<file path="src/rtl/demux2_sync.sv">
// Clocked 1-to-2 demultiplexer for 4-phase bundled-data channels: a control token steers one data token.
// Optional macro DEMUX2_SYNC_EN adds 2-flop synchronizers on r_i, rctl_i, a_o and a1_o.
module demux2_sync #(
   parameter int N = 1
) (
   input  logic         clk,
   input  logic         rst,
   input  logic         r_i,
   output logic         a_i,
   input  logic [N-1:0] d_i,
   input  logic         rctl_i,
   input  logic         dctl_i,
   output logic         actl_i,
   output logic         r_o,
   input  logic         a_o,
   output logic [N-1:0] d_o,
   output logic         r1_o,
   input  logic         a1_o,
   output logic [N-1:0] d1_o
);

   localparam logic [1:0] IDLE  = 2'd0;
   localparam logic [1:0] SETUP = 2'd1;
   localparam logic [1:0] REQ   = 2'd2;
   localparam logic [1:0] ACK   = 2'd3;

   logic [1:0]   state;
   logic [N-1:0] data_q;
   logic         sel_q;
   logic         ack_q;

   // Sampled views of the handshake inputs seen by the FSM.
   logic rs, rcs, as0, as1;

`ifdef DEMUX2_SYNC_EN
   logic [3:0] meta_q;
   logic [3:0] sync_q;

   always_ff @(posedge clk or negedge rst) begin
      if (!rst) begin
         meta_q <= '0;
         sync_q <= '0;
      end else begin
         meta_q <= {r_i, rctl_i, a_o, a1_o};
         sync_q <= meta_q;
      end
   end

   assign {rs, rcs, as0, as1} = sync_q;
`else
   assign {rs, rcs, as0, as1} = {r_i, rctl_i, a_o, a1_o};
`endif

   logic sel_ack;
   assign sel_ack = sel_q ? as1 : as0;

   // Both acknowledges come from one flop, so they rise and fall together.
   assign a_i    = ack_q;
   assign actl_i = ack_q;

   // NOTE: every register here, including the data holding registers, is reset and updated with
   // non-blocking assignments so all flops see the pre-edge values of each other.
   always_ff @(posedge clk or negedge rst) begin
      if (!rst) begin
         state  <= IDLE;
         data_q <= '0;
         sel_q  <= 1'b0;
         ack_q  <= 1'b0;
         r_o    <= 1'b0;
         r1_o   <= 1'b0;
         d_o    <= '0;
         d1_o   <= '0;
      end else begin
         case (state)
            IDLE: begin
               if (rs && rcs) begin
                  data_q <= d_i;
                  sel_q  <= dctl_i;
                  state  <= SETUP;
               end
            end

            SETUP: begin
               d_o   <= data_q;
               d1_o  <= data_q;
               state <= REQ;
            end

            // The request rises on the first edge in REQ, giving the data a full cycle of setup.
            REQ: begin
               if (!(r_o || r1_o)) begin
                  if (sel_q) r1_o <= 1'b1;
                  else       r_o  <= 1'b1;
               end else if (sel_ack) begin
                  r_o   <= 1'b0;
                  r1_o  <= 1'b0;
                  ack_q <= 1'b1;
                  state <= ACK;
               end
            end

            ACK: begin
               if (!rs && !rcs && !sel_ack) begin
                  ack_q <= 1'b0;
                  state <= IDLE;
               end
            end

            default: state <= IDLE;
         endcase
      end
   end

endmodule

</file>
<file path="config.mk">
export PLATFORM = ihp-sg13g2
export DESIGN_NAME = demux2_sync
export DESIGN_NICKNAME = d
export VERILOG_FILES = /design/src/rtl/demux2_sync.sv
export SDC_FILE = /design/constraint.sdc
export NUM_CORES = 1
export LEC_CHECK = 0
export ABC_CLOCK_PERIOD_IN_PS = 1200
export BUFFER_PORTS_ARGS = -buffer_cell sg13g2_buf_4
export CAP_MARGIN = 20
export CORE_AREA = 20 20 83 86
export CTS_CLUSTER_SIZE = 4
export DETAILED_ROUTE_END_ITERATION = 7
export DIE_AREA = 0 0 103 106
export PLACE_DENSITY_LB_ADDON = 0.2
export RECOVER_POWER = 100
export SLEW_MARGIN = 20
export SYNTH_ARGS = -nofsm -noshare
export SYNTH_HDL_FRONTEND = slang
export SYNTH_SLANG_ARGS = --single-unit
</file>
<file path="constraint.sdc">
create_clock -name clk -period 1.2 [get_ports clk]
set_clock_uncertainty 0.15 [all_clocks]
set_input_delay 0.24 -clock clk [delete_from_list [all_inputs] [get_ports clk]]
set_output_delay 0.24 -clock clk [all_outputs]
set_load 0.01 [all_outputs]
</file>
<file path="ihp-sg13g2_excerpts/config.mk">
# Some lines of ihp-sg13g2/config.mk
# A value set with ?= is a default, which the design's own settings replace.
export DONT_USE_CELLS += \
sg13g2_lgcp_1 \
sg13g2_sighold \
sg13g2_slgcp_1 \
sg13g2_dfrbp_2
export MIN_ROUTING_LAYER    ?= Metal2
export MAX_ROUTING_LAYER    ?= Metal5
</file>
<file path="ihp-sg13g2_excerpts/tech.lef">
# Some lines of ihp-sg13g2/lef/sg13g2_tech.lef
LAYER Metal1
  TYPE ROUTING ;
  DIRECTION HORIZONTAL ;
  PITCH 0.42 ;
  WIDTH 0.16 ;
END Metal1
LAYER Metal2
  TYPE ROUTING ;
  DIRECTION VERTICAL ;
  PITCH 0.48 ;
  WIDTH 0.20 ;
END Metal2
LAYER Metal3
  TYPE ROUTING ;
  DIRECTION HORIZONTAL ;
  PITCH 0.42 ;
  WIDTH 0.20 ;
END Metal3
LAYER Metal4
  TYPE ROUTING ;
  DIRECTION VERTICAL ;
  PITCH 0.48 ;
  WIDTH 0.20 ;
END Metal4
LAYER Metal5
  TYPE ROUTING ;
  DIRECTION HORIZONTAL ;
  PITCH 0.42 ;
  WIDTH 0.20 ;
END Metal5
# Some lines of ihp-sg13g2/lef/sg13g2_stdcell.lef
SITE CoreSite
  CLASS CORE ;
  SIZE 0.48 BY 3.78 ;
END CoreSite
</file>
<file path="ihp-sg13g2_excerpts/setRC.tcl">
# Some lines of ihp-sg13g2/setRC.tcl
# Resistance in kohm and capacitance in pF, per um of wire. Final timing uses extracted values instead.
set_layer_rc -layer Metal2 -resistance 2.53519E-03 -capacitance 1.69121E-04
set_layer_rc -layer Metal3 -resistance 1.54329E-03 -capacitance 1.82832E-04
set_layer_rc -layer Metal4 -resistance 6.31424E-04 -capacitance 1.66454E-04
set_layer_rc -layer Metal5 -resistance 6.84051E-04 -capacitance 8.57431E-05
set_wire_rc -signal -resistance 2.07259E-03 -capacitance 1.73072E-04
set_wire_rc -clock -resistance 2.48603E-03 -capacitance 1.44812E-04
</file>
<file path="ihp-sg13g2_excerpts/cells.lib">
/* An excerpt, not the whole library; the values are those that the flow read. Cells: for some kinds
   of gate, the type with the most instances after synthesis. It also covers part of the worst setup
   path after synthesis. Some of that path's arcs have their delay table, in full. The other tables
   are samples, cut to their first index points. Everything else is left out. */
/* ihp-sg13g2/lib/sg13g2_stdcell_typ_1p20V_25C.lib */
library (sg13g2_stdcell_typ_1p20V_25C) {
  delay_model : table_lookup;
  capacitive_load_unit (1,pf);
  leakage_power_unit : "1pW";
  time_unit : "1ns";
  voltage_unit : "1V";
  nom_temperature : 25;
  nom_voltage : 1.2;
  operating_conditions (sg13g2_stdcell_typ_1p20V_25C) {
    process : 1;
    temperature : 25;
    voltage : 1.2;
  }
  lu_table_template (TIMING_DELAY_7x7ds1) {
    variable_1 : input_net_transition;
    variable_2 : total_output_net_capacitance;
  }
  power_lut_template (passive_POWER_7x1ds1) {
    variable_1 : input_transition_time;
  }
  cell (sg13g2_a21oi_1) {
    area : 9.072;
    cell_leakage_power : 114.477;
    pin (Y) {
      direction : "output";
      function : "!((A1*A2)+B1)";
      max_capacitance : 0.3;
    }
    pin (A1) {
      direction : "input";
      capacitance : 0.00301392;
      rise_capacitance : 0.00298592;
      fall_capacitance : 0.00304192;
    }
    pin (A2) {
      direction : "input";
      capacitance : 0.00304949;
      rise_capacitance : 0.00309582;
      fall_capacitance : 0.00300316;
    }
    pin (B1) {
      direction : "input";
      capacitance : 0.00287829;
      rise_capacitance : 0.0029488;
      fall_capacitance : 0.00280779;
    }
  }
  cell (sg13g2_dfrbpq_1) {
    area : 48.9888;
    cell_leakage_power : 510.516;
    pin (Q) {
      direction : "output";
      function : "IQ";
      max_capacitance : 0.3;
      timing () {
        related_pin : "CLK";
        timing_sense : non_unate;
        timing_type : rising_edge;
        cell_rise (TIMING_DELAY_7x7ds1) {
          index_1 ("0.0186, 0.0966, 0.174, 0.3294, 0.6408, 1.263, 2.5074");
          index_2 ("0.001, 0.0234, 0.039, 0.0648, 0.108, 0.18, 0.3");
          values ( \
            "0.156312, 0.221556, 0.264872, 0.336742, 0.456284, 0.655461, 0.98727", \
            "0.193883, 0.259702, 0.303134, 0.374646, 0.494267, 0.693571, 1.02603", \
            "0.219552, 0.28525, 0.328671, 0.400172, 0.519756, 0.718981, 1.05283", \
            "0.258003, 0.323679, 0.367198, 0.438686, 0.558207, 0.75734, 1.0894", \
            "0.313349, 0.378983, 0.422406, 0.494019, 0.613563, 0.812697, 1.14462", \
            "0.389671, 0.455303, 0.498808, 0.570266, 0.689911, 0.889149, 1.22102", \
            "0.492522, 0.55849, 0.601935, 0.673454, 0.793027, 0.992345, 1.32417" \
          );
        }
      }
    }
    pin (CLK) {
      direction : "input";
      capacitance : 0.00276968;
      rise_capacitance : 0.00296935;
      fall_capacitance : 0.00253673;
      internal_power () {
        rise_power (passive_POWER_7x1ds1) {
          index_1 ("0.0186, 0.0966");
          values ( \
            "0.0110468, 0.0106605" \
          );
        }
      }
    }
    pin (D) {
      direction : "input";
      capacitance : 0.00141962;
      rise_capacitance : 0.00140953;
      fall_capacitance : 0.00142972;
    }
    pin (RESET_B) {
      direction : "input";
      capacitance : 0.00508666;
      rise_capacitance : 0.00509659;
      fall_capacitance : 0.00507838;
    }
    ff (IQ,IQN) {
      clear : "RESET_B'";
      clocked_on : "CLK";
      next_state : "D";
    }
  }
  cell (sg13g2_nand2b_1) {
    area : 9.072;
    cell_leakage_power : 128.618;
    pin (Y) {
      direction : "output";
      function : "!(!A_N*B)";
      max_capacitance : 0.3;
      timing () {
        related_pin : "A_N";
        timing_sense : positive_unate;
        timing_type : combinational;
        cell_rise (TIMING_DELAY_7x7ds1) {
          index_1 ("0.0186, 0.0966, 0.174, 0.3294, 0.6408, 1.263, 2.5074");
          index_2 ("0.001, 0.0234, 0.039, 0.0648, 0.108, 0.18, 0.3");
          values ( \
            "0.0520899, 0.117563, 0.161084, 0.23316, 0.35317, 0.5536, 0.887144", \
            "0.0854411, 0.151485, 0.195193, 0.267197, 0.387421, 0.587662, 0.921631", \
            "0.106475, 0.173123, 0.216762, 0.288729, 0.409, 0.609352, 0.943071", \
            "0.136113, 0.205001, 0.248552, 0.320037, 0.440378, 0.640785, 0.97438", \
            "0.176159, 0.251246, 0.294552, 0.365985, 0.48575, 0.68581, 1.01954", \
            "0.230913, 0.318409, 0.361631, 0.432675, 0.552261, 0.75204, 1.08467", \
            "0.301708, 0.409804, 0.456663, 0.529058, 0.649462, 0.848381, 1.18183" \
          );
        }
      }
    }
    pin (A_N) {
      direction : "input";
      capacitance : 0.00224218;
      rise_capacitance : 0.0022721;
      fall_capacitance : 0.00221226;
    }
    pin (B) {
      direction : "input";
      capacitance : 0.00302537;
      rise_capacitance : 0.00314371;
      fall_capacitance : 0.00290704;
    }
  }
}
</file>
* Word-level counts from Yosys, hierarchy flattened
Index checks and enable logic that the tools add are counted.
Storage, ports and cells: register bits 8, output and inout bits 6, logic and storage cells 46
Cells by class: equal/unequal tests 9, muxes and demuxes 15, reduce and logical (&&, ||, !) cells 15
Operator list (count):
- $ne 2x2->1 const B | 5
- $mux 1 | 9
- $mux 2 | 4
- $pmux 2 s4 | 1
- $reduce_and 4->1 | 2
- $reduce_and 3->1 | 2
- $eq 2x2->1 const B | 2
- $reduce_bool 2->1 | 2
- $logic_and 1x1->1 | 3
- $logic_not 1->1 | 3
- $eq 2x1->1 const B | 1
- $logic_not 2->1 | 1
- $ne 2x1->1 const B | 1
- $pmux 1 s2 | 1
- $reduce_and 2->1 | 1
- $logic_or 1x1->1 | 1

* Logic depth before layout (Yosys ltp)
word-level depth 5, mapped depth 4, depth with buffers taken out 4

* Worst setup path after synthesis
OpenSTA, ideal clock, no wires.
path kind register to register, start point register sel_q, end point register ack_q, in the netlist a_i, setup time 0.123 ns, data arrival time 0.642 ns, path slack 0.285 ns, stages on the path, launching flop included 5, path buffers 0, path through dfrbpq_1 mux2_2 nor4_2 nand2b_1 a21oi_2
On the way: word-level cells in the longest chain between the ends 5, elaborated cells on any way between the ends 6, classes of those cells eq/ne: 2; mux: 1; reduce/logical: 3
RTL lines:
- start, declared | line 29 | logic sel_q;
- start signal, assigned | line 78 | sel_q <= dctl_i;
- $mux 1 * | line 55 | assign sel_ack = sel_q ? as1 : as0;
- $logic_not 1->1 | line 103 | if (!rs && !rcs && !sel_ack) begin
- $logic_and 1x1->1 | line 103
- $ne 2x2->1 (no line)
- $reduce_and 4->1 (no line) *
- end signal, assigned | line 68 | ack_q <= 1'b0;
- end signal, assigned | line 97 | ack_q <= 1'b1;
- end signal, assigned | line 104 | ack_q <= 1'b0;
- end, declared | line 30 | logic ack_q;
Every way passes the cells marked *; elsewhere a longest branch is shown, timed or not. A chain may end at the register's enable or synchronous reset.

* Worst setup path in the final report
Same ends and word-level chain as after synthesis.

* Cells and area after synthesis, for the excerpt's cell types
Instances and area:
- dfrbpq_1 | count 8, area 391.9 um^2
- nand2b_1 | count 4, area 36.3 um^2
- a21oi_1 | count 3, area 27.2 um^2
- types not in the excerpt (14) | count 22, area 255.8 um^2
- all cells | count 37, area 711.2 um^2

* Cell delays on the worst setup path before layout
OpenSTA, ideal clock, no wires.
Launch: path kind register to register, clock arrival at the launching flip-flop 0.0000 ns
Arcs:
- dfrbpq_1 | arc CLK->Q, edge in and out rise->rise, slew at the input 0.0000 ns, fanout 4, output load 0.0138 pF, cell delay 0.1845 ns, arrival at the output 0.1845 ns
- mux2_2 | arc S->X, edge in and out rise->fall, slew at the input 0.0662 ns, fanout 4, output load 0.0136 pF, cell delay 0.2020 ns, arrival at the output 0.3865 ns
- nor4_2 | arc D->Y, edge in and out fall->rise, slew at the input 0.0522 ns, fanout 2, output load 0.0054 pF, cell delay 0.0993 ns, arrival at the output 0.4857 ns
- nand2b_1 | arc A_N->Y, edge in and out rise->rise, slew at the input 0.1097 ns, fanout 1, output load 0.0062 pF, cell delay 0.1043 ns, arrival at the output 0.5900 ns
- a21oi_2 | arc A2->Y, edge in and out rise->fall, slew at the input 0.0477 ns, fanout 1, output load 0.0014 pF, cell delay 0.0521 ns, arrival at the output 0.6421 ns
End of the path: data arrival time 0.6421 ns, required time 0.9266 ns, path slack 0.2845 ns

==> flow_summary.json <==
{
  "outcome": "completed",
  "worst_setup_path_end_kind": "flip-flop",
  "p_leak_nw": 185,
  "finalCriticalPeriod_ps": 1070,
  "grt_setup_unrepaired": "no",
  "wirelength_um": 1390,
  "worstSetupPathType": "reg2reg",
  "dieArea_um2": 10900,
  "drc_errors": 0,
  "die_w_um": 103,
  "antenna_found_initial": 0,
  "vdd_ir_drop_max_mv": 1.81,
  "syn_area_per_cell_um2": 19.2,
  "hp-start": "d_i",
  "rows": 16,
  "rr_worst_depth": 4,
  "clock.fmax_ghz": 0.934,
  "cts_buffer_depth": 2,
  "synth_area_leaders": "dfrbpq_1, mux2_2, mux2_1",
  "drt_iter0_markers": 20,
  "ant_nets": 0,
  "cts_num_sinks": 8,
  "post-cts-setup-buffers": 0,
  "ios": 14,
  "seq_area_frac_synth_pct": 55.1,
  "clk_latency_ps": 150,
  "netlist_top_cells_count": "dfrbpq_1, nand2b_1, a21oi_1",
  "synth_top_area_cell": "dfrbpq_1",
  "synth_area_um2": 711,
  "overflow": 0,
  "reg2reg_slack_ps": 130,
  "r2r_end": "a_i",
  "synthToLayoutAreaGrowth_pct": 23.5,
  "cp_top_family": "simple AND/OR/NAND/NOR gates",
  "synthesis.nets": 45,
  "worstMarginPinSlew_ps": 228,
  "nets": 61,
  "timing.rr.start": "sel_q",
  "start_util_pct": 18.8,
  "clkTransAtPathRegs_ps": 50,
  "io_buffers": 13,
  "holdPathEnd": "data_q",
  "fin_crit_sh_pct": 89.2,
  "slew_viol_final": 0,
  "finalHoldViolCount": 0,
  "cts_root_buf": "buf_2",
  "critical_path.slowest_cell": "dfrbpq_1",
  "setup_tns_ps": 0,
  "nWellTaps": 0,
  "required_ps": 1080,
  "cap_violations": 0,
  "synth_top_cell_area_share_pct": 55.1,
  "firstDrtPassIters": 2,
  "dpl.hpwl_um": 1090,
  "routedWlPerCell_um": 27.2,
  "htree_levels": 1,
  "cp_cell_sequence": "mux2_1, nor4_1, nand2b_1, a21oi_2",
  "timing.critical_path.buf_inv": 0,
  "hp-class": "in2reg",
  "cp-start-kind": "flip-flop",
  "ys_types": 17,
  "drive_gt1_share_pct": 21.6,
  "cts_buffers": 3,
  "critPathMaxFanout": 4,
  "cts_tree": "built",
  "grt.total_usage_pct": 1.90,
  "first_global_vias": 300,
  "viasPerCell": 5.73,
  "drv_fanout": 0,
  "grt_pass1_wl_um": 2030,
  "synth_cells": 37,
  "yosysWarnings": 1,
  "dieHeight_um": 106,
  "slew_headroom_pct": 90.9,
  "slowest_delay_ps": 230,
  "yosysMostFrequentCell": "dfrbpq_1",
  "cts_resized": 0,
  "worstHoldPathCells": 2,
  "cp.arrival_ps": 950,
  "holdWs_ps": 126,
  "gp_congestion": 0.478,
  "grt_max_degree": 9,
  "p_per_area_nw_per_um2": 1090,
  "finalSetupViolCount": 0,
  "routed-via-count": 292,
  "synthFlopType": "dfrbpq_1",
  "hold_buffers": 0,
  "synth-seq-cells": 8,
  "n_antenna_cell": 0,
  "design.core.area_um2": 3770
}
[worst reg2reg max path, stage delays in order, from the launching register on]
cell	delay, ps
dfrbpq_1	230
mux2_1	240
nor4_1	160
nand2b_1	120
a21oi_2	50
[kinds of logic after synthesis]
group / Yosys count / share of synthesized area [%]
DFF: 8 / 55.1
and+or+nand+nor: 15 / 21.2
AOI/OAI and AO/OA: 6 / 9.44
muxes: 4 / 10.7
buffers and inverters: 4 / 3.57
[per-layer routing]
| metal | wire length, um | up-vias | global-route usage [%] |
|---|---|---|---|
| Metal1 | - | 163 | - |
| Metal2 | 685 | 129 | 4.23 |
| Metal3 | 701 | 0 | 3.46 |
| Metal4 | 0 | 0 | 0 |
| Metal5 | 0 | - | 0 |
[stage by stage]
step | power (mW) | std cells | worst slack, ps | instance area (um^2) | util, %
after floorplan | 0.751 | 37 | 285 | 711 | -
after global placement | 0.902 | 48 | 197 | 885 | 23.5
after detailed placement | 0.901 | 48 | 194 | 885 | 23.5
after CTS | 1.01 | 51 | 193 | 913 | 24.2
after global routing | 1.02 | 51 | 78.6 | 878 | 23.3
final | 0.958 | 51 | 129 | 878 | 23.3
[cells in the final DEF (no fill, tap or decap), drive strengths merged]
cell type	count
a21o	2
a21oi	4
and2	1
and3	1
buf	12
dfrbpq	8
dlygate4sd2	4
inv	2
mux2	4
nand2	1
nand2b	4
nor2	2
nor3	2
nor4	3
or2	1
[registers in the layout, summed over array words and instances, names as in the netlist]
name and cells:
data_q 1, r_o 1, r1_o 1, d1_o 1, sel_q 1, state 2
a_i 1
[layout make-up]
class / instances / area, um^2
clock buffer: 3 / 27.2
fill: 267 / 2900
inverter: 2 / 10.9
sequential: 8 / 392
timing repair buffer: 13 / 167
multi-input combinational: 25 / 281
[report_power, final]
group / switching [mW] / internal [mW]
registers: 0.0693 / 0.512
logic: 0.109 / 0.163
clock network: 0.0561 / 0.0494
total: 0.234 / 0.724
[worst max path at each step]
stage / start / end / slack [ps] / cells after the start
final: sel_q / a_i / 130 / 4
after global routing: sel_q / a_i / 80 / 4
after CTS: sel_q / a_i / 190 / 4
after detailed placement: a_o / a_i / 190 / 5
after global placement: a_o / a_i / 200 / 5
after floorplan: sel_q / a_i / 280 / 4
Note: power is estimated with default switching activity, not from simulation.
